Note: the PDK is modified. The flow below ran on ASAP7 with modified .lib files, in which the cells' delays, pin capacitances and power were randomly rescaled. The results are therefore not those of the original ASAP7. The other PDK files (.lef, .gds, wire RC) are unchanged.

$ cat config.mk
export PLATFORM = asap7
export DESIGN_NAME = if_stage
export DESIGN_NICKNAME = d
export VERILOG_FILES = /design/src/rtl/if_stage_pkg.sv /design/src/rtl/if_stage_next_pc_mux.sv /design/src/rtl/if_stage.sv
export SDC_FILE = /design/constraint.sdc
export NUM_CORES = 1
export LEC_CHECK = 0
export BC_NLDM_LIB_FILES = /design/modified/asap7sc7p5t_AO_RVT_FF_nldm_211120.lib /design/modified/asap7sc7p5t_INVBUF_RVT_FF_nldm_220122.lib /design/modified/asap7sc7p5t_OA_RVT_FF_nldm_211120.lib /design/modified/asap7sc7p5t_SIMPLE_RVT_FF_nldm_211120.lib /design/modified/asap7sc7p5t_SEQ_RVT_FF_nldm_220123.lib
export BUFFER_PORTS_ARGS = -buffer_cell BUFx2_ASAP7_75t_R
export CAP_MARGIN = 25
export CORE_MARGIN = 2
export CORE_UTILIZATION = 56
export CORNER = BC
export CTS_CLUSTER_SIZE = 8
export DETAILED_ROUTE_END_ITERATION = 8
export PLACE_DENSITY = 0.83
export RECOVER_POWER = 50
export SYNTH_ARGS = -nofsm -noshare
export SYNTH_HDL_FRONTEND = slang
export SYNTH_HIERARCHICAL = 1
export SYNTH_MINIMUM_KEEP_SIZE = 0
export SYNTH_SLANG_ARGS = --single-unit
$ cat constraint.sdc
# times in ps, capacitances in fF
create_clock -name clk -period 955 [get_ports clk]
set_clock_uncertainty 15 [all_clocks]
set_input_delay 143.25 -clock clk [delete_from_list [all_inputs] [get_ports clk]]
set_output_delay 143.25 -clock clk [all_outputs]
set_load 2 [all_outputs]
$ cat src/rtl/if_stage_pkg.sv
// Shared types for the instruction-fetch stage: next-PC select codes,
// fetch FSM states and the {pc+4, instruction} word pair.
package if_stage_pkg;

    // Next-PC select codes driven by the decode stage.
    typedef enum logic [1:0] {
        PC_SEQ = 2'b00,
        PC_BR  = 2'b01,
        PC_JR  = 2'b10,
        PC_J   = 2'b11
    } pcsel_t;

    // Fetch FSM: requesting, holding an acked word for a stalled decode,
    // or draining a fetch that a flush has already killed.
    typedef enum logic [1:0] {
        S_REQ  = 2'b00,
        S_HOLD = 2'b01,
        S_DROP = 2'b10
    } state_t;

    // One fetched instruction together with its return address.
    typedef struct packed {
        logic [31:0] pc4;
        logic [31:0] inst;
    } fetch_t;

    localparam logic [31:0] PC_INC = 32'd4;

endpackage

$ cat src/rtl/if_stage_next_pc_mux.sv
// Next-PC selection. With no valid instruction in decode there is nothing
// to redirect on, so the fetch simply continues sequentially.
module next_pc_mux
    import if_stage_pkg::*;
(
    input  logic [31:0] pc4,
    input  logic [31:0] bpc,
    input  logic [31:0] rpc,
    input  logic [31:0] jpc,
    input  logic [1:0]  pcsource,
    input  logic        id_valid,
    output logic [31:0] npc
);

    // 4:1 target select, overridden to pc+4 when decode holds a bubble.
    always_comb begin
        // NOTE: assigning a default first keeps every path driven, so no latch is inferred.
        npc = pc4;
        if (id_valid) begin
            case (pcsel_t'(pcsource))
                PC_SEQ:  npc = pc4;
                PC_BR:   npc = bpc;
                PC_JR:   npc = rpc;
                PC_J:    npc = jpc;
                default: npc = pc4;
            endcase
        end
    end

endmodule

$ cat src/rtl/if_stage.sv
// Instruction-fetch stage with IF/ID pipeline register. Fetches over a
// variable-latency req/ack port, parks an acked word in a one-entry hold
// buffer while decode stalls, and drains killed fetches after a flush.
module if_stage
    import if_stage_pkg::*;
#(
    parameter logic [31:0] RESET_PC = 32'h0000_0000,
    parameter logic [31:0] NOP_INST = 32'h0000_0000
) (
    input  logic        clk,
    input  logic        clrn,
    input  logic [1:0]  pcsource,
    input  logic [31:0] bpc,
    input  logic [31:0] jpc,
    input  logic [31:0] rpc,
    input  logic        id_stall,
    input  logic        flush,
    input  logic [31:0] flush_pc,
    output logic        imem_req,
    output logic [31:0] imem_addr,
    input  logic        imem_ack,
    input  logic [31:0] imem_rdata,
    output logic [31:0] pc,
    output logic [31:0] id_pc4,
    output logic [31:0] id_inst,
    output logic        id_valid
);

    state_t      state, state_nx;
    logic [31:0] pc4, npc, drop_addr;
    fetch_t      hold_q;

    // Control strobes from the FSM to the datapath registers.
    logic ifid_from_mem, ifid_from_hold, ifid_bubble;
    logic hold_load, pc_advance, drop_enter;

    assign pc4 = pc + PC_INC;

    next_pc_mux u_next_pc_mux (
        .pc4      (pc4),
        .bpc      (bpc),
        .rpc      (rpc),
        .jpc      (jpc),
        .pcsource (pcsource),
        .id_valid (id_valid),
        .npc      (npc)
    );

    // A killed fetch keeps presenting its original address until acked,
    // even though pc already points at the flush target.
    assign imem_addr = (state == S_DROP) ? drop_addr : pc;

    // FSM state register.
    always_ff @(posedge clk or posedge clrn) begin
        // NOTE: sequential state uses non-blocking assignment so every flop samples pre-edge values.
        if (clrn) state <= S_REQ;
        else      state <= state_nx;
    end

    // Next-state and control decode; flush overrides everything else.
    always_comb begin
        state_nx       = state;
        imem_req       = 1'b0;
        ifid_from_mem  = 1'b0;
        ifid_from_hold = 1'b0;
        ifid_bubble    = 1'b0;
        hold_load      = 1'b0;
        pc_advance     = 1'b0;
        drop_enter     = 1'b0;
        case (state)
            S_REQ: begin
                imem_req = 1'b1;
                if (flush) begin
                    state_nx   = imem_ack ? S_REQ : S_DROP;
                    drop_enter = ~imem_ack;
                end else if (imem_ack) begin
                    if (id_stall) begin
                        hold_load = 1'b1;
                        state_nx  = S_HOLD;
                    end else begin
                        ifid_from_mem = 1'b1;
                        pc_advance    = 1'b1;
                    end
                end else if (!id_stall) begin
                    ifid_bubble = 1'b1;
                end
            end
            S_HOLD: begin
                if (flush) begin
                    state_nx = S_REQ;
                end else if (!id_stall) begin
                    ifid_from_hold = 1'b1;
                    pc_advance     = 1'b1;
                    state_nx       = S_REQ;
                end
            end
            S_DROP: begin
                imem_req = 1'b1;
                if (imem_ack) state_nx = S_REQ;
            end
            default: state_nx = S_REQ;
        endcase
        // No request is presented while reset is asserted.
        if (clrn) imem_req = 1'b0;
    end

    // PC register and the frozen address of a fetch being drained.
    always_ff @(posedge clk or posedge clrn) begin
        if (clrn) begin
            pc        <= RESET_PC;
            drop_addr <= RESET_PC;
        end else begin
            if (flush)           pc <= flush_pc;
            else if (pc_advance) pc <= npc;
            if (drop_enter) drop_addr <= pc;
        end
    end

    // One-entry hold buffer for a word acked while decode is stalled.
    always_ff @(posedge clk or posedge clrn) begin
        if (clrn) begin
            hold_q <= '{pc4: 32'd0, inst: NOP_INST};
        end else if (flush) begin
            hold_q <= '{pc4: 32'd0, inst: NOP_INST};
        end else if (hold_load) begin
            hold_q <= '{pc4: pc4, inst: imem_rdata};
        end
    end

    // IF/ID register; an invalid entry always carries NOP_INST.
    always_ff @(posedge clk or posedge clrn) begin
        if (clrn) begin
            id_valid <= 1'b0;
            id_pc4   <= 32'd0;
            id_inst  <= NOP_INST;
        end else if (flush || ifid_bubble) begin
            id_valid <= 1'b0;
            id_inst  <= NOP_INST;
        end else if (ifid_from_mem) begin
            id_valid <= 1'b1;
            id_pc4   <= pc4;
            id_inst  <= imem_rdata;
        end else if (ifid_from_hold) begin
            id_valid <= 1'b1;
            id_pc4   <= hold_q.pc4;
            id_inst  <= hold_q.inst;
        end
    end

endmodule

$ cat asap7_excerpts/config.mk
# Excerpt of asap7/config.mk
# A value set with ?= is a default, which the design's own settings replace.
export DONT_USE_CELLS          = *x1p*_ASAP7* *xp*_ASAP7*
export DONT_USE_CELLS          += SDF* ICG*
export IO_PLACER_H             ?= M4
export IO_PLACER_V             ?= M5
export MIN_ROUTING_LAYER       ?= M2
export MIN_CLK_ROUTING_LAYER   ?= M4
export MAX_ROUTING_LAYER       ?= M7
$ cat asap7_excerpts/tech.lef
# Excerpt of asap7/lef/asap7_tech_1x_201209.lef
LAYER M2
  TYPE ROUTING ;
  DIRECTION HORIZONTAL ;
  WIDTH 0.018 ;
  PITCH 0.045 0.036 ;
END M2
LAYER M3
  TYPE ROUTING ;
  DIRECTION VERTICAL ;
  PITCH 0.036 ;
  WIDTH 0.018 ;
END M3
LAYER M4
  TYPE ROUTING ;
  DIRECTION HORIZONTAL ;
  PITCH 0.048 ;
  WIDTH 0.024 ;
END M4
LAYER M5
  TYPE ROUTING ;
  DIRECTION VERTICAL ;
  PITCH 0.048 ;
  WIDTH 0.024 ;
END M5
LAYER M6
  TYPE ROUTING ;
  DIRECTION HORIZONTAL ;
  PITCH 0.064 ;
  WIDTH 0.032 ;
END M6
LAYER M7
  TYPE ROUTING ;
  DIRECTION VERTICAL ;
  PITCH 0.064 ;
  WIDTH 0.032 ;
  TYPE ROUTING ;
  DIRECTION VERTICAL ;
END M7
# Excerpt of asap7/lef/asap7sc7p5t_28_R_1x_220121a.lef
SITE asap7sc7p5t
  CLASS CORE ;
  SIZE 0.054 BY 0.270 ;
END asap7sc7p5t
$ cat asap7_excerpts/setRC.tcl
# Excerpt of asap7/setRC.tcl
# kohm/um and fF/um, for estimates until the routed wires are extracted.
set_layer_rc -layer M2 -resistance 4.62311E-02 -capacitance 1.84542E-01
set_layer_rc -layer M3 -resistance 3.63251E-02 -capacitance 1.53955E-01
set_layer_rc -layer M4 -resistance 2.03083E-02 -capacitance 1.89434E-01
set_layer_rc -layer M5 -resistance 1.93005E-02 -capacitance 1.71593E-01
set_layer_rc -layer M6 -resistance 1.18619E-02 -capacitance 1.76146E-01
set_layer_rc -layer M7 -resistance 1.25311E-02 -capacitance 1.47030E-01
set_wire_rc -signal -resistance 3.23151E-02 -capacitance 1.73323E-01
set_wire_rc -clock -resistance 5.13971E-02 -capacitance 1.44549E-01
$ cat asap7_excerpts/modified/cells.lib
/* Modified .lib (not the original ASAP7 values) */
/* Excerpt of the modified library that the flow read. It holds, for a selection of cell families,
   the type with the most instances after synthesis (run 1). Some cells of the worst setup path
   after layout (run 1) are included. Delay tables are given for some arcs of that path, cut to the
   rows and columns near its slews and loads. Further tables are examples, with their first few
   index points only. Units and nominal conditions, the same in each file, are given once.
   Everything else is left out. */
/* /design/modified/asap7sc7p5t_AO_RVT_FF_nldm_211120.lib (modified) */
library (asap7sc7p5t_AO_RVT_FF_nldm_211120) {
  delay_model : table_lookup;
  capacitive_load_unit (1,ff);
  leakage_power_unit : "1pW";
  time_unit : "1ps";
  voltage_unit : "1V";
  nom_voltage : 0.77;
  lu_table_template (delay_template_7x7_x1) {
    variable_1 : input_net_transition;
    variable_2 : total_output_net_capacitance;
  }
  cell (AO21x1_ASAP7_75t_R) {
    area : 0.08748;
    leakage_power () {
      value : 45.9285;
    }
    pin (Y) {
      direction : output;
      function : "(A1 * A2) + (B)";
    }
    pin (A1) {
      direction : input;
      capacitance : 0.452606;
    }
    pin (A2) {
      direction : input;
      capacitance : 0.462946;
    }
    pin (B) {
      direction : input;
      capacitance : 0.463158;
    }
  }
  cell (AOI211x1_ASAP7_75t_R) {
    area : 0.17496;
    pin (Y) {
      direction : output;
      function : "(!A1 * !B * !C) + (!A2 * !B * !C)";
      timing () {
        related_pin : "A1";
        timing_sense : negative_unate;
        timing_type : combinational;
        cell_fall (delay_template_7x7_x1) {
          index_1 ("5, 10");
          index_2 ("0.72, 1.44");
          values ( \
            "16.7705, 21.2919", \
            "18.1414, 22.7145" \
          );
        }
      }
    }
    pin (A1) {
      direction : input;
      capacitance : 0.668512;
    }
    pin (A2) {
      direction : input;
      capacitance : 0.72781;
    }
    pin (B) {
      direction : input;
      capacitance : 0.711803;
    }
    pin (C) {
      direction : input;
      capacitance : 0.773566;
    }
  }
}
/* /design/modified/asap7sc7p5t_INVBUF_RVT_FF_nldm_220122.lib (modified) */
library (asap7sc7p5t_INVBUF_RVT_FF_nldm_211120) {
  lu_table_template (delay_template_7x7_x1) {
    variable_1 : input_net_transition;
    variable_2 : total_output_net_capacitance;
  }
  power_lut_template (power_template_7x7_x1) {
    variable_1 : input_transition_time;
    variable_2 : total_output_net_capacitance;
  }
  cell (BUFx2_ASAP7_75t_R) {
    area : 0.0729;
    leakage_power () {
      value : 64.3642;
    }
    pin (Y) {
      direction : output;
      function : "A";
      timing () {
        related_pin : "A";
        timing_sense : positive_unate;
        timing_type : combinational;
        cell_rise (delay_template_7x7_x1) {
          index_1 ("5, 10, 20");
          index_2 ("1.44, 2.88");
          values ( \
            "15.2713, 18.0235", \
            "17.1062, 19.8515", \
            "20.3582, 23.0862" \
          );
        }
      }
      internal_power () {
        related_pin : "A";
        rise_power (power_template_7x7_x1) {
          index_1 ("5, 10");
          index_2 ("1.44, 2.88, 5.76");
          values ( \
            "0.19827, 0.207318, 0.216922", \
            "0.192335, 0.200214, 0.209356" \
          );
        }
      }
    }
    pin (A) {
      direction : input;
      capacitance : 0.427011;
    }
  }
  cell (INVx1_ASAP7_75t_R) {
    area : 0.04374;
    leakage_power () {
      value : 21.5267;
    }
    pin (Y) {
      direction : output;
      function : "!A";
      timing () {
        related_pin : "A";
        timing_sense : negative_unate;
        timing_type : combinational;
        cell_rise (delay_template_7x7_x1) {
          index_1 ("5, 10, 20");
          index_2 ("0.72, 1.44");
          values ( \
            "6.17767, 8.52665", \
            "7.93568, 10.5269", \
            "10.4236, 13.8655" \
          );
        }
      }
      internal_power () {
        related_pin : "A";
        rise_power (power_template_7x7_x1) {
          index_1 ("5, 10, 20");
          index_2 ("0.72, 1.44");
          values ( \
            "0.132697, 0.136666", \
            "0.127764, 0.130153", \
            "0.129487, 0.130421" \
          );
        }
      }
    }
    pin (A) {
      direction : input;
      capacitance : 0.451253;
    }
  }
}
/* /design/modified/asap7sc7p5t_OA_RVT_FF_nldm_211120.lib (modified) */
library (asap7sc7p5t_OA_RVT_FF_nldm_211120) {
  lu_table_template (delay_template_7x7_x1) {
    variable_1 : input_net_transition;
    variable_2 : total_output_net_capacitance;
  }
  cell (OA211x2_ASAP7_75t_R) {
    area : 0.11664;
    leakage_power () {
      value : 106.574;
    }
    pin (Y) {
      direction : output;
      function : "(A1 * B * C) + (A2 * B * C)";
    }
    pin (A1) {
      direction : input;
      capacitance : 0.427521;
    }
    pin (A2) {
      direction : input;
      capacitance : 0.450631;
    }
    pin (B) {
      direction : input;
      capacitance : 0.345243;
    }
    pin (C) {
      direction : input;
      capacitance : 0.353336;
    }
  }
  cell (OA21x2_ASAP7_75t_R) {
    area : 0.10206;
    pin (Y) {
      direction : output;
      function : "(A1 * B) + (A2 * B)";
      timing () {
        related_pin : "A2";
        timing_sense : positive_unate;
        timing_type : combinational;
        cell_fall (delay_template_7x7_x1) {
          index_1 ("10, 20");
          index_2 ("1.44, 2.88");
          values ( \
            "27.9805, 31.7045", \
            "32.5703, 36.3124" \
          );
        }
      }
    }
    pin (A1) {
      direction : input;
      capacitance : 0.488502;
    }
    pin (A2) {
      direction : input;
      capacitance : 0.512307;
    }
    pin (B) {
      direction : input;
      capacitance : 0.502694;
    }
  }
}
/* /design/modified/asap7sc7p5t_SIMPLE_RVT_FF_nldm_211120.lib (modified) */
library (asap7sc7p5t_SIMPLE_RVT_FF_nldm_250407) {
  lu_table_template (delay_template_7x7) {
    variable_1 : input_net_transition;
    variable_2 : total_output_net_capacitance;
  }
  cell (AND2x2_ASAP7_75t_R) {
    area : 0.08748;
    cell_leakage_power : 57.5754;
    leakage_power () {
      value : 57.5754;
    }
    pin (Y) {
      direction : output;
      function : "(A * B)";
      timing () {
        related_pin : "A";
        timing_sense : positive_unate;
        timing_type : combinational;
        cell_fall (delay_template_7x7) {
          index_1 ("20, 40, 80");
          index_2 ("1.44, 2.88");
          values ( \
            "26.9494, 30.0194", \
            "34.111, 37.3165", \
            "44.2544, 47.7274" \
          );
        }
      }
    }
    pin (A) {
      direction : input;
      capacitance : 0.486353;
    }
    pin (B) {
      direction : input;
      capacitance : 0.496229;
    }
  }
  cell (NAND2x1_ASAP7_75t_R) {
    area : 0.08748;
    cell_leakage_power : 60.6089;
    leakage_power () {
      value : 60.6089;
    }
    pin (Y) {
      direction : output;
      function : "(!A) + (!B)";
      timing () {
        related_pin : "A";
        timing_sense : negative_unate;
        timing_type : combinational;
        cell_rise (delay_template_7x7) {
          index_1 ("5, 10");
          index_2 ("0.72, 1.44");
          values ( \
            "9.46103, 11.9038", \
            "11.4607, 13.918" \
          );
        }
      }
    }
    pin (A) {
      direction : input;
      capacitance : 0.798445;
    }
    pin (B) {
      direction : input;
      capacitance : 0.799607;
    }
  }
  cell (NOR2x1_ASAP7_75t_R) {
    area : 0.08748;
    cell_leakage_power : 40.8269;
    leakage_power () {
      value : 40.8269;
    }
    pin (Y) {
      direction : output;
      function : "(!A * !B)";
      timing () {
        related_pin : "A";
        timing_sense : negative_unate;
        timing_type : combinational;
        cell_rise (delay_template_7x7) {
          index_1 ("5, 10, 20");
          index_2 ("0.72, 1.44, 2.88");
          values ( \
            "7.68816, 9.82867, 14.0152", \
            "9.06912, 11.278, 15.4855", \
            "10.8482, 13.4818, 18.157" \
          );
        }
      }
    }
    pin (A) {
      direction : input;
      capacitance : 0.871552;
    }
    pin (B) {
      direction : input;
      capacitance : 0.883352;
    }
  }
  cell (OR3x1_ASAP7_75t_R) {
    area : 0.08748;
    cell_leakage_power : 67.7102;
    leakage_power () {
      value : 67.7102;
    }
    pin (Y) {
      direction : output;
      function : "(A) + (B) + (C)";
      timing () {
        related_pin : "B";
        timing_sense : positive_unate;
        timing_type : combinational;
        cell_fall (delay_template_7x7) {
          index_1 ("80, 160");
          index_2 ("1.44, 2.88, 5.76");
          values ( \
            "60.2202, 68.1322, 81.5573", \
            "76.2416, 84.4666, 98.2298" \
          );
        }
      }
    }
    pin (A) {
      direction : input;
      capacitance : 0.62101;
    }
    pin (B) {
      direction : input;
      capacitance : 0.582528;
    }
    pin (C) {
      direction : input;
      capacitance : 0.613955;
    }
  }
  cell (TIEHIx1_ASAP7_75t_R) {
    area : 0.04374;
    cell_leakage_power : 0.605392;
    leakage_power () {
      value : 0.605392;
    }
    pin (H) {
      direction : output;
      function : "1";
    }
  }
  cell (XNOR2x2_ASAP7_75t_R) {
    area : 0.16038;
    cell_leakage_power : 155.909;
    leakage_power () {
      value : 155.909;
    }
    pin (Y) {
      direction : output;
      function : "(A * B) + (!A * !B)";
      timing () {
        related_pin : "A";
        timing_sense : non_unate;
        timing_type : combinational;
        cell_rise (delay_template_7x7) {
          index_1 ("5, 10, 20");
          index_2 ("1.44, 2.88, 5.76");
          values ( \
            "38.5677, 42.785, 50.3567", \
            "40.7167, 44.9441, 52.5082", \
            "44.478, 48.7, 56.2836" \
          );
        }
      }
    }
    pin (A) {
      direction : input;
      capacitance : 0.725101;
    }
    pin (B) {
      direction : input;
      capacitance : 0.679608;
    }
  }
}
/* /design/modified/asap7sc7p5t_SEQ_RVT_FF_nldm_220123.lib (modified) */
library (asap7sc7p5t_SEQ_RVT_FF_nldm_220123) {
  lu_table_template (delay_template_7x7) {
    variable_1 : input_net_transition;
    variable_2 : total_output_net_capacitance;
  }
  power_lut_template (passive_power_template_7x1) {
    variable_1 : input_transition_time;
  }
  cell (DFFASRHQNx1_ASAP7_75t_R) {
    area : 0.37908;
    leakage_power () {
      value : 154.444;
    }
    pin (QN) {
      direction : output;
      function : "IQN";
      timing () {
        related_pin : "CLK";
        timing_sense : non_unate;
        timing_type : rising_edge;
        cell_fall (delay_template_7x7) {
          index_1 ("5, 10, 20");
          index_2 ("5.76, 11.52, 23.04");
          values ( \
            "62.5928, 79.8375, 110.621", \
            "64.2966, 81.5407, 112.298", \
            "67.4103, 84.6514, 115.402" \
          );
        }
      }
    }
    pin (CLK) {
      direction : input;
      capacitance : 0.477994;
      internal_power () {
        when : "(!D * !RESETN * !SETN * !QN)";
        rise_power (passive_power_template_7x1) {
          index_1 ("5, 10, 20");
          values ( \
            "0.311085, 0.306584, 0.302224" \
          );
        }
      }
    }
    pin (D) {
      direction : input;
      capacitance : 0.592258;
    }
    pin (RESETN) {
      direction : input;
      capacitance : 0.762764;
    }
    pin (SETN) {
      direction : input;
      capacitance : 1.10624;
    }
    ff (IQN,IQNN) {
      clear : "!SETN";
      clocked_on : "CLK";
      next_state : "!D";
      preset : "!RESETN";
    }
  }
}
The following results are with the modified .lib, not the original.
# The excerpt's cells in the synthesized netlist (run 1)
# synth_cells_by_type
cell	n	total_area_um2
INVx1	267	11.679
DFFASRHQNx1	195	73.921
BUFx2	122	8.894
NAND2x1	95	8.311
AO21x1	91	7.961
OA211x2	63	7.348
AND2x2	45	3.937
OA21x2	37	3.776
NOR2x1	35	3.062
AOI211x1	32	5.599
XNOR2x2	17	2.726
OR3x1	17	1.487
TIEHIx1	1	0.044
other types (21)	249	30.880
total	1266	169.624

# Slew, load and delay along the final worst setup path (run 1)
# Extracted parasitics: loads include the wires, and delays are computed at the effective capacitance, not at the whole load.
# layout_path_start
kind	register to register
launch_clock_arrival_ps	69.6
# layout_path_arcs
cell	pins	edges	input_wire_delay_ps	input_transition_ps	fanout	load_fF	cell_delay_ps
DFFASRHQNx1	CLK -> QN	rise -> fall	0.0	15.9	9	6.55	68.3
OR5x1	A -> Y	fall -> fall	0.4	50.6	8	7.08	96.7
OR5x1	C -> Y	fall -> fall	2.6	80.8	14	11.64	127.1
OR3x1	B -> Y	fall -> fall	4.4	122.3	6	4.01	81.9
OR3x1	C -> Y	fall -> fall	0.5	47.9	3	2.12	53.4
AND2x2	B -> Y	fall -> fall	0.2	29.2	1	0.53	26.6
INVx1	A -> Y	fall -> rise	0.0	8.1	1	0.78	7.5
AOI211x1	A1 -> Y	rise -> fall	0.1	8.7	1	0.57	16.8
AND2x2	A -> Y	fall -> fall	0.0	43.2	1	0.59	33.0
OA21x2	A2 -> Y	fall -> fall	0.0	12.6	1	0.51	26.8
AO21x1	B -> Y	fall -> fall	0.0	9.7	1	0.68	23.9
# layout_path_end
arrival_ps	639.8
required_ps	1002.2
path_slack_ps	362.4

The following results are with the modified .lib, not the original.
==> impl_results.md, run 1 <==
- Status: finished, violations left
- Failing checks: slew limit
- Total routing resource utilization after global routing: 11.9%
- Area growth from synthesis to layout: 17.9%
- Instance count after placement with tap cells included: 1759
- M4 routed wirelength: 822 um
- Sum of negative setup slack: 0 ps
- Number of max-capacitance violations reported: 0
- Remaining global-route overflow: 0
- Count of different cell masters after synthesis: 34
- Stage delay of the slowest cell on the critical path: 127 ps
- Master of the slowest instance on the critical path: OR5x1_ASAP7_75t_R
- Total count of max-transition violations in the final report: 27
- Inserted Diodes: 0
- Floorplan die width: 21.4 um
- Timing startpoint of the critical path: pc[2]
- Number of sinks driven by the clock tree: 195
- Total detailed-routing wirelength: 4.64 mm
- Depth of the worst hold-timing path: 1
- Core Area: 295 um2
- M3 wire len: 2.10 mm
- Post-route minimum period: 593 ps
- #FFs+latches synth: 195
- Pin count of the biggest net entering global routing: 141
- Total I/O pin count: 297
- Placer congestion estimate: 0.576
- M2 layer wirelength in the final routing: 1.47 mm
- Starting density of the core: 57.5%
- Top routing layer used: M5
- Compound-cell area share of the yosys netlist: 26.3%
- Number of buffers added on ports: 296
- Detail-routed net length per standard cell: 2.59 um
- P_leak: 69.6 nW
- Share of layout cells above drive strength 1: 32.7%
- Post-synthesis share of cell area spent on full adders, half adders and majority gates: 0%
- Per-cell via count in the routed design: 7.54
- Xor-xnor portion of the synthesized cell area: 1.91%
- Crit Path Category: reg2reg
- Fraction of the yosys area taken by sequential cells: 43.6%
- IR Drop Worst-Case VDD: 1.47 mV
- Starting DRT DRC Count: 414
- Critical Path AT: 640 ps
- Final worst path period share: 62.1%
- Worst-margin pin slew: 326 ps
- Number of global-route vias before repair: 11.8k
- Worst slew margin: -1.77%
- Avg Synthesized Cell Area: 0.134 um2
- Clk Latency, worst-skew pair: 71 ps
- Total power divided by cell area: 3690 mW/mm2
- Critical path endpoint category: flop
- Most area-consuming cells after synthesis: DFFASRHQNx1_ASAP7_75t_R (44%), INVx1_ASAP7_75t_R (6.9%), BUFx2_ASAP7_75t_R (5.2%)
- Post-route DRC: 0
- CTS tree: built
- Synthesis warning total: 33
- Critical Path Fanout Max: 14
- Post-synth top area share: 43.6%
- Dominant cell type by area after synthesis: DFFASRHQNx1_ASAP7_75t_R
- Final Non-Filler Cells: 1792
- Combinational family with the most area after synthesis: compound AO/OA/AOI/OAI gates
- Die area: 458 um2
- Row cnt: 63
- Pre-Repair DR Iteration Count: 4
- Clock transition at the registers of the reported paths: 16 ps
- Number of standard cells after synthesis: 1266
- Inserted Clock Buffers: 17
- Simple-gate share of the synthesized area: 14.9%
- Depth of the CTS H-tree: 4
- Capturing point of the worst reg2reg path: pc[31]
- Worst r2r path cells: 10
- Count of antenna-violating nets left after detailed routing: 0
- Post-Route Utilization: 67.8%
- Syn Std Cell Area: 170 um2
- Kind of launch point of the worst setup path: flop
- HPWL after detailed placement: 3.37 mm
- Crit path required time: 1002 ps
- Endpoint of the most critical setup path: pc[31]
- Number of instances resized during post-cts repair: 0
- Cell-by-cell trace of the critical path: OR5x1 -> OR5x1 -> OR3x1 -> OR3x1 -> AND2x2 -> INVx1 -> AOI211x1 -> AND2x2 -> OA21x2 -> AO21x1
- CTS Hold Bufs: 0
- Maximum clock frequency: 1690 MHz
- Die height: 21.4 um
- Final Net Count: 1820
- Setup-violating endpoint count in the final report: 0
- Setup bufs post-CTS: 0
- Count of vias placed by the detailed router: 13.5k
- Worst R2R Start: pc[2]
- Setup repair after global routing missed its margin: false
- First-pass GRT wire length: 6.91 mm
- Worst reg-to-reg setup slack: 362 ps
- Hold crit path type: reg2reg
- Hold Vio Cnt, Final: 0
- Final Power: 0.737 mW
- Maximum buffer depth of the clock tree: 2
- Root cell of the clock tree: BUFx4_ASAP7_75t_R
## layout make-up
class / instances / area (um2)
clock buffer: 19 / 3.66
clock inverter: 13 / 2.03
fill: 1562 / 94.9
inverter: 267 / 11.7
multi-input combinational: 667 / 73.2
sequential: 195 / 73.9
tap: 126 / 3.67
tie: 195 / 8.53
timing repair buffer: 310 / 23.2
## per-stage QoR
stage               hold WS [ps]  setup slack [ps]  area, um2
finish                      28.9               362        200
global route                30.8               351        200
CTS                         29.6               372        200
detailed placement          29.4               378        194
global placement            29.1               376        194
floorplan                   27.0              90.5        178
## sequential cells by signal (all words and copies together), names as in the netlist
register,cells
drop_addr,32
state,2
hold_q,64
id_pc4,32
id_valid,1
id_inst,32
pc,32
## routing by layer
layer	up-vias	global-route usage, %
M1	4775	-
M2	7196	26.2
M3	1330	22.2
M4	205	6.24
M5	0	4.11
M6	0	0
M7	-	0
## kinds of logic (layout without fill, tap and decap cells)
group / after synthesis / after routing
buffers and inverters: 403 / 609
AOI/OAI and AO/OA: 368 / 368
and+or+nand+nor: 279 / 279
DFF: 195 / 195
xor gates and xnor gates: 20 / 20
other: 1 / 195
## cells in the mapped netlist
cell                       n
AOI21x1_ASAP7_75t_R       32
AO22x1_ASAP7_75t_R        51
AND3x1_ASAP7_75t_R        35
OA21x2_ASAP7_75t_R        37
XOR2x2_ASAP7_75t_R         1
OR2x2_ASAP7_75t_R          2
OA211x2_ASAP7_75t_R       63
AO31x2_ASAP7_75t_R         2
DFFASRHQNx1_ASAP7_75t_R  195
OR5x1_ASAP7_75t_R          5
TIEHIx1_ASAP7_75t_R        1
NAND2x1_ASAP7_75t_R       95
BUFx2_ASAP7_75t_R        122
OR4x1_ASAP7_75t_R         11
AND2x4_ASAP7_75t_R         1
BUFx6f_ASAP7_75t_R         9
AND4x1_ASAP7_75t_R        33
BUFx3_ASAP7_75t_R          4
NOR2x1_ASAP7_75t_R        35
OAI22x1_ASAP7_75t_R        3
AND2x2_ASAP7_75t_R        45
XNOR2x2_ASAP7_75t_R       17
XNOR2x1_ASAP7_75t_R        2
OR3x1_ASAP7_75t_R         17
OAI21x1_ASAP7_75t_R       11
INVx1_ASAP7_75t_R        267
AOI211x1_ASAP7_75t_R      32
AO21x1_ASAP7_75t_R        91
AO221x1_ASAP7_75t_R        1
BUFx12f_ASAP7_75t_R        1
AO32x1_ASAP7_75t_R         9
AO222x2_ASAP7_75t_R       32
AO22x2_ASAP7_75t_R         2
OA22x2_ASAP7_75t_R         2
## where the power goes
group / internal, mW / total [mW] / switching (mW) / leakage (nW)
combinational: 0.128 / 0.241 / 0.113 / 49.0
sequential: 0.254 / 0.284 / 0.0295 / 17.3
clock: 0.102 / 0.212 / 0.110 / 3.23
## how the worst min path moves through the flow
stage              start   endpoint
2_1_floorplan  id_pc4[0]  id_pc4[0]
3_3_place_gp   id_pc4[1]  id_pc4[1]
3_5_place_dp   id_pc4[0]  id_pc4[0]
4_1_cts        id_pc4[0]  id_pc4[0]
5_1_grt        id_pc4[1]  id_pc4[1]
6_report       id_pc4[0]  id_pc4[0]
## critical path: cells and delay by family, from the launching register on
| family | cells | cell delay [ps] |
|---|---|---|
| AO/OA/AOI/OAI | 3 | 67 |
| flip-flops | 1 | 68 |
| buffers and inverters | 1 | 7 |
| AND/OR/NAND/NOR | 6 | 419 |
## layout by cell type (no fill, tap or decap), drive strengths merged, types with 37 or more instances in the layout
master,count
BUF,329
TIEHI,195
AND2,46
NAND2,95
OA211,63
OA21,37
AO22,53
DFFASRHQN,195
INV,276
AO21,91
No activity file was read; power rests on OpenSTA's default activity.
==> run 2: changes to the inputs <==
CORE_UTILIZATION = 51   (was 56)
PLACE_DENSITY = 0.8   (was 0.83)
clock period = 500 ps   (was 955 ps; I/O delays follow)
The following results are with the modified .lib, not the original.
==> run 2 against run 1 <==
Compared with the run above: maximum frequency increased by 21%; via count increased by 1.8%; die area increased by 7.9%; hold slack got worse by 22 ps; critical endpoint unchanged; flip-flop and latch count unchanged; largest power group unchanged; power increased by 97%; clock power increased by 110%; core utilization decreased by 5.2 points; combinational power increased by 95%; critical path depth unchanged; the run ends with capacitance limit, slew limit unresolved; final area increased by 1.3%; final cell count increased by 1.1%.
==> impl_results.md, run 2 (synthesis results as in run 1) <==
- Die height: 22.2 um (+3.9%)
- Status: finished, violations left
- Starting DRT DRC Count: 427 (+3.1%)
- Number of buffers added on ports: 296 (unchanged)
- Kind of launch point of the worst setup path: flop
- Detail-routed net length per standard cell: 2.65 um (+2.3%)
- Area growth from synthesis to layout: 19.3%
- Remaining global-route overflow: 0 (unchanged)
- Worst slew margin: -50.2% (-48 points)
- Total count of max-transition violations in the final report: 111 (+310%)
- Critical Path Fanout Max: 6 (-8)
- HPWL after detailed placement: 3.49 mm (+3.8%)
- Number of max-capacitance violations reported: 1 (+1)
- Number of global-route vias before repair: 12.0k (+1.3%)
- Total power divided by cell area: 7170 mW/mm2 (+95%)
- Hold crit path type: in2reg
- Setup repair after global routing missed its margin: false
- Instance count after placement with tap cells included: 1779 (+1.1%)
- Count of antenna-violating nets left after detailed routing: 0 (unchanged)
- Final Non-Filler Cells: 1812 (+1.1%)
- Inserted Diodes: 0 (unchanged)
- Number of instances resized during post-cts repair: 0 (unchanged)
- Maximum buffer depth of the clock tree: 2 (unchanged)
- P_leak: 70.9 nW (+1.8%)
- Count of vias placed by the detailed router: 13.7k (+1.8%)
- Number of sinks driven by the clock tree: 195 (unchanged)
- Crit path required time: 549 ps (-454 ps)
- Depth of the CTS H-tree: 4 (unchanged)
- Crit Path Category: reg2reg
- Starting density of the core: 52.5% (-5.1 points)
- Pin count of the biggest net entering global routing: 111 (-21%)
- Sum of negative setup slack: 0 ps (unchanged)
- Fraction of power consumed by the clock network: 30.8% (+2.0 points)
- Register bank with the most flops: hold_q
- First-pass GRT wire length: 7.13 mm (+3.1%)
- FILL cells: 1720 (+10%)
- Per-cell via count in the routed design: 7.59 (+0.65%)
- Int Power: 0.948 mW (+96%)
- Relative contribution of sequential cells to total power: 36.9% (-1.6 points)
- Inserted Clock Buffers: 17 (unchanged)
- Die area: 494 um2 (+7.9%)
- Final Net Count: 1834 (+0.77%)
- CTS tree: built
- Final worst path period share: 97.6% (+36 points)
- Post-route DRC: 0 (unchanged)
- Critical path endpoint category: flop
- Worst-margin pin slew: 481 ps (+155 ps)
- Total routing resource utilization after global routing: 11.3% (-0.62 points)
- Clock transition at the registers of the reported paths: 19 ps (+3 ps)
- Hold Vio Cnt, Final: 0 (unchanged)
- Clk Latency, worst-skew pair: 72 ps (about the same)
- Total detailed-routing wirelength: 4.80 mm (+3.4%)
- Critical Path AT: 537 ps (-103 ps)
- Max reg flops: 64 (unchanged)
- Leading cell type in the layout, fill and taps excluded: BUFx2_ASAP7_75t_R
- Share of layout cells above drive strength 1: 33.5% (+0.74 points)
- Maximum clock frequency: 2050 MHz (+21%)
- Setup-violating endpoint count in the final report: 0 (unchanged)
- Placer congestion estimate: 0.591 (+2.6%)
- IR Drop Worst-Case VDD: 3.24 mV (+120%)
- Core Area: 323 um2 (+9.7%)
- Failing checks: capacitance limit, slew limit
- Post-route minimum period: 488 ps (-105 ps)
- Total I/O pin count: 297 (unchanged)
- Pre-Repair DR Iteration Count: 4 (unchanged)
- Row cnt: 66 (+4.8%)
- Commonest cells after routing, fill and taps aside: BUFx2_ASAP7_75t_R (300), INVx1_ASAP7_75t_R (267), DFFASRHQNx1_ASAP7_75t_R (195), TIEHIx1_ASAP7_75t_R (195), NAND2x1_ASAP7_75t_R (95)
- Switching portion of total power: 34.7% (+0.37 points)
- Setup bufs post-CTS: 0 (unchanged)
- Comb pwr share: 32.3% (-0.4 points)
- CTS Hold Bufs: 0 (unchanged)
- Net switching power: 0.503 mW (+99%)
- Floorplan die width: 22.2 um (+3.9%)
- Root cell of the clock tree: BUFx4_ASAP7_75t_R
==> run 2: cell types whose count changed in the layout (fill, tap and decap cells not counted) <==
cell	change
CKINVDCx10_ASAP7_75t_R	+3
INVx13_ASAP7_75t_R	+1
CKINVDCx8_ASAP7_75t_R	-1
BUFx6f_ASAP7_75t_R	+5
INVx1_ASAP7_75t_R	-3
BUFx2_ASAP7_75t_R	+1
INVx8_ASAP7_75t_R	+1
INVx6_ASAP7_75t_R	-2
BUFx3_ASAP7_75t_R	+10
BUFx16f_ASAP7_75t_R	-1
INVx3_ASAP7_75t_R	-1
CKINVDCx5p33_ASAP7_75t_R	+1
==> run 2: area by class of cell <==
type | count | area [um2] | share of cell area [%]
sequential | 195 | 73.9 | 36.5
multi-input combinational | 667 | 73.2 | 36.2
timing repair buffer | 324 | 24.3 | 12.0
inverter | 267 | 11.7 | 5.77
tie | 195 | 8.53 | 4.21
clock buffer | 20 | 3.98 | 1.97
tap | 132 | 3.85 | 1.90
clock inverter | 12 | 3.00 | 1.48
==> run 2: power groups by stage <==
stage | Combinational (mW) | Clock, mW | Sequential, mW
2_1_floorplan | 0.366 | 0 | 0.527
3_3_place_gp | 0.465 | 0 | 0.542
3_5_place_dp | 0.468 | 0 | 0.544
4_1_cts | 0.471 | 0.449 | 0.534
5_1_grt | 0.494 | 0.465 | 0.539
6_report | 0.469 | 0.447 | 0.535
==> run 2: per-layer routing <==
layer | vias up | routed length [um] | global-route usage, %
M7 | - | 0 | 0
M3 | 1348 | 2190 | 21.2
M6 | 0 | 2 | 0
M2 | 7401 | 1520 | 24.5
M5 | 4 | 211 | 3.32
M1 | 4803 | - | -
M4 | 190 | 877 | 6.56
==> run 2: path summary, 6_finish.rpt <==
check	from	to	slack, ps	cells past startpoint
setup reg to reg	pc[10]	pc[31]	12	10
max in group asynchronous	clrn	hold_q[20]	140	4
min in group asynchronous	clrn	hold_q[43]	63	3
hold reg to reg	id_pc4[0]	id_pc4[0]	29	1
hold / removal	imem_rdata[3]	hold_q[3]	7	2
setup / recovery	pc[10]	pc[31]	12	10
==> run 2: worst max-delay path: stages (launching register included) <==
cell and delay, ps:
DFFASRHQNx1_ASAP7_75t_R 64, OR5x1_ASAP7_75t_R 74, OR5x1_ASAP7_75t_R 73, OR3x1_ASAP7_75t_R 63, OR3x1_ASAP7_75t_R 53, AND2x2_ASAP7_75t_R 27, INVx1_ASAP7_75t_R 8, AOI211x1_ASAP7_75t_R 17
AND2x2_ASAP7_75t_R 33, OA21x2_ASAP7_75t_R 27, AO21x1_ASAP7_75t_R 24
==> run 2: per-stage QoR <==
stage | instance area (um2) | hold WS, ps | setup slack (ps) | utilization, % | power, mW
2_1_floorplan | 178 | 27.0 | 31.5 | - | 0.893
3_3_place_gp | 196 | 28.9 | 32.0 | 60.5 | 1.01
3_5_place_dp | 196 | 29.0 | 23.6 | 60.5 | 1.01
4_1_cts | 202 | 1.55 | 18.0 | 62.6 | 1.45
5_1_grt | 202 | 3.46 | 3.85 | 62.6 | 1.50
6_report | 202 | 7.09 | 12.2 | 62.6 | 1.45
==> run 3: changes to the inputs <==
BUFFER_PORTS_ARGS = -buffer_cell BUFx4_ASAP7_75t_R   (was -buffer_cell BUFx2_ASAP7_75t_R)
CELL_PAD_IN_SITES_DETAIL_PLACEMENT = 2   (was default)
CELL_PAD_IN_SITES_GLOBAL_PLACEMENT = 2   (was default)
CORE_UTILIZATION = 32   (was 51)
PLACE_DENSITY = default   (was 0.8)
PLACE_DENSITY_LB_ADDON = 0.1   (was default)
The following results are with the modified .lib, not the original.
==> run 3 against run 2 <==
Compared with the run above: the flow still finishes with violations (capacitance limit, slew limit); routed wire length up 20%; sequential power barely moved; critical path depth unchanged; non-clock buffer count increased by 10.
==> impl_results.md, run 3 (synthesis results as in run 1) <==
- Floorplan die width: 27.0 um (+22%)
- Worst reg-to-reg setup slack: 14 ps (+2 ps)
- Critical path endpoint category: flop
- Int Power: 1.10 mW (+16%)
- Per-cell via count in the routed design: 7.31 (-3.6%)
- Net switching power: 0.516 mW (+2.6%)
- Post-route cell area: 213 um2 (+5.4%)
- Count of antenna-violating nets left after detailed routing: 0 (unchanged)
- Root cell of the clock tree: BUFx8_ASAP7_75t_R
- Critical Path Fanout Max: 5 (-1)
- Count of vias placed by the detailed router: 13.6k (-1.2%)
- Depth of the worst hold-timing path: 2 (unchanged)
- CTS tree: built
- Relative contribution of sequential cells to total power: 33.1% (-3.8 points)
- Number of max-capacitance violations reported: 1 (unchanged)
- Kind of launch point of the worst setup path: flop
- Hold crit path type: in2reg
- Share of layout cells above drive strength 1: 33.8% (+0.35 points)
- Die area: 730 um2 (+48%)
- Starting density of the core: 32.6% (-20 points)
- Placed standard-cell area: 206 um2 (+5.3%)
- Critical Path AT: 530 ps (-6 ps)
- Worst R2R Start: pc[6]
- Die height: 27.0 um (+22%)
- Remaining global-route overflow: 0 (unchanged)
- Inserted Clock Buffers: 17 (unchanged)
- Area growth from synthesis to layout: 25.8%
- Crit path required time: 545 ps (-4 ps)
- Commonest cells after routing, fill and taps aside: BUFx4_ASAP7_75t_R (296), INVx1_ASAP7_75t_R (269), DFFASRHQNx1_ASAP7_75t_R (195), TIEHIx1_ASAP7_75t_R (195), NAND2x1_ASAP7_75t_R (94)
- Clk Latency, worst-skew pair: 71 ps (about the same)
- Worst Hold Path EP: hold_q[2]
- Inserted Diodes: 0 (unchanged)
- Clock transition at the registers of the reported paths: 13 ps (-6 ps)
- Leading cell type in the layout, fill and taps excluded: BUFx4_ASAP7_75t_R
- Pin count of the biggest net entering global routing: 108 (-2.7%)
- Hold Vio Cnt, Final: 0 (unchanged)
- Final worst path period share: 97.1% (-0.43 points)
- Placer congestion estimate: 0.566 (-4.2%)
- Launch instance of the worst min-delay path: imem_rdata[2]
- Starting DRT DRC Count: 243 (-43%)
- Total detailed-routing wirelength: 5.78 mm (+20%)
- Number of global-route vias before repair: 12.7k (+6.3%)
- Total count of max-transition violations in the final report: 196 (+77%)
- P_leak: 79.8 nW (+13%)
- Worst-margin pin slew: 433 ps (-47.8 ps)
- Fraction of power consumed by the clock network: 34.4% (+3.6 points)
- Total I/O pin count: 297 (unchanged)
- Setup-violating endpoint count in the final report: 0 (unchanged)
- Depth of the CTS H-tree: 4 (unchanged)
- Number of buffers added on ports: 296 (unchanged)
- Switching portion of total power: 31.9% (-2.8 points)
- Timing startpoint of the critical path: pc[6]
- Post-route DRC: 0 (unchanged)
- Worst slew margin: -35.2% (+15 points)
- Total power divided by cell area: 7580 mW/mm2 (+5.8%)
- Instance count after placement with tap cells included: 1823 (+2.5%)
- HPWL after detailed placement: 4.16 mm (+19%)
- First-pass GRT wire length: 8.35 mm (+17%)
- Detail-routed net length per standard cell: 3.11 um (+17%)
- FILL cells: 3222 (+87%)
- Crit Path Category: reg2reg
- Number of sinks driven by the clock tree: 195 (unchanged)
- Row cnt: 84 (+27%)
- Max reg flops: 64 (unchanged)
- Failing checks: capacitance limit, slew limit
- Maximum buffer depth of the clock tree: 2 (unchanged)
- Core Area: 521 um2 (+61%)
- Total routing resource utilization after global routing: 9.44% (-1.8 points)
- Post-route minimum period: 486 ps (-2.16 ps)
- Worst-case setup slack after placement: 12.5 ps (-11.1 ps)
- Comb pwr share: 32.5% (+0.2 points)
- Maximum clock frequency: 2060 MHz (+0.45%)
- Final Non-Filler Cells: 1857 (+2.5%)
- IR Drop Worst-Case VDD: 2.31 mV (-29%)
- Status: finished, violations left
- Pre-Repair DR Iteration Count: 4 (unchanged)
- Final Net Count: 1844 (+0.55%)
- Worst r2r path cells: 10 (unchanged)
- Capturing point of the worst reg2reg path: pc[31]
- Worst Slack Setup Final: 14.3 ps (+2.16 ps)
- Register bank with the most flops: hold_q
run 3: what timing repair did:
action,in CTS,in global routing
hold buffers,1,0
endpoints found under the setup margin,0,1
resized for setup,0,1
hold endpoints to repair,1,0
setup buffers,0,2
run 3: routing by layer:
| metal | track usage, % | part of all wire [%] | vias to the layer above | routed length [um] |
|---|---|---|---|---|
| M4 | 4.34 | 9.9 | 198 | 569 |
| M2 | 20.4 | 39 | 7803 | 2230 |
| M7 | 0 | 0 | - | 0 |
| M1 | - | - | 4822 | - |
| M5 | 3.46 | 5.1 | 2 | 297 |
| M3 | 18.1 | 46 | 756 | 2680 |
| M6 | 0 | 0 | 0 | 0 |
run 3: area by class of cell:
cell class / count / area, um2 / area share [%]
clock buffers: 20 / 6.09 / 2.86
flip-flops and latches: 195 / 73.9 / 34.6
multi-input cells: 667 / 73.3 / 34.3
tie cells: 195 / 8.53 / 4.00
clock inverters: 11 / 1.50 / 0.704
well taps: 168 / 4.90 / 2.30
inverters: 267 / 11.7 / 5.47
repair buffers: 334 / 33.5 / 15.7
run 3: worst max-delay path by stage:
stage,end,slack (ps),cells after the start
after floorplan,pc[31],32,12
after global placement,pc[31],18,10
after detailed placement,pc[31],12,10
after CTS,pc[31],7,10
after global routing,pc[31],-2,10
final,pc[31],14,10
run 3: through the flow:
step / total power [mW] / utilization, % / hold slack, ps / setup TNS [ps]
after floorplan: 0.893 / - / 27.0 / 0
after global placement: 1.07 / 39.5 / 28.9 / 0
after detailed placement: 1.07 / 39.5 / 29.1 / 0
after CTS: 1.64 / 41.0 / 3.81 / 0
after global routing: 1.69 / 41.0 / 9.80 / -1.98
final: 1.62 / 41.0 / 16.0 / 0
run 3: power groups by stage:
stage / registers (mW) / logic [mW] / clock network, mW
2_1_floorplan: 0.527 / 0.366 / 0
3_3_place_gp: 0.543 / 0.528 / 0
3_5_place_dp: 0.544 / 0.531 / 0
4_1_cts: 0.535 / 0.533 / 0.568
5_1_grt: 0.541 / 0.556 / 0.588
6_report: 0.536 / 0.526 / 0.557
run 3: worst max-delay path, stage by stage (launching register included):
cell and delay, ps:
DFFASRHQNx1_ASAP7_75t_R 60, OR5x1_ASAP7_75t_R 74, OR5x1_ASAP7_75t_R 78, OR3x2_ASAP7_75t_R 61, OR3x1_ASAP7_75t_R 51, AND2x2_ASAP7_75t_R 27
INVx1_ASAP7_75t_R 8, AOI211x1_ASAP7_75t_R 17, AND2x2_ASAP7_75t_R 34, OA21x2_ASAP7_75t_R 26, AO21x1_ASAP7_75t_R 24
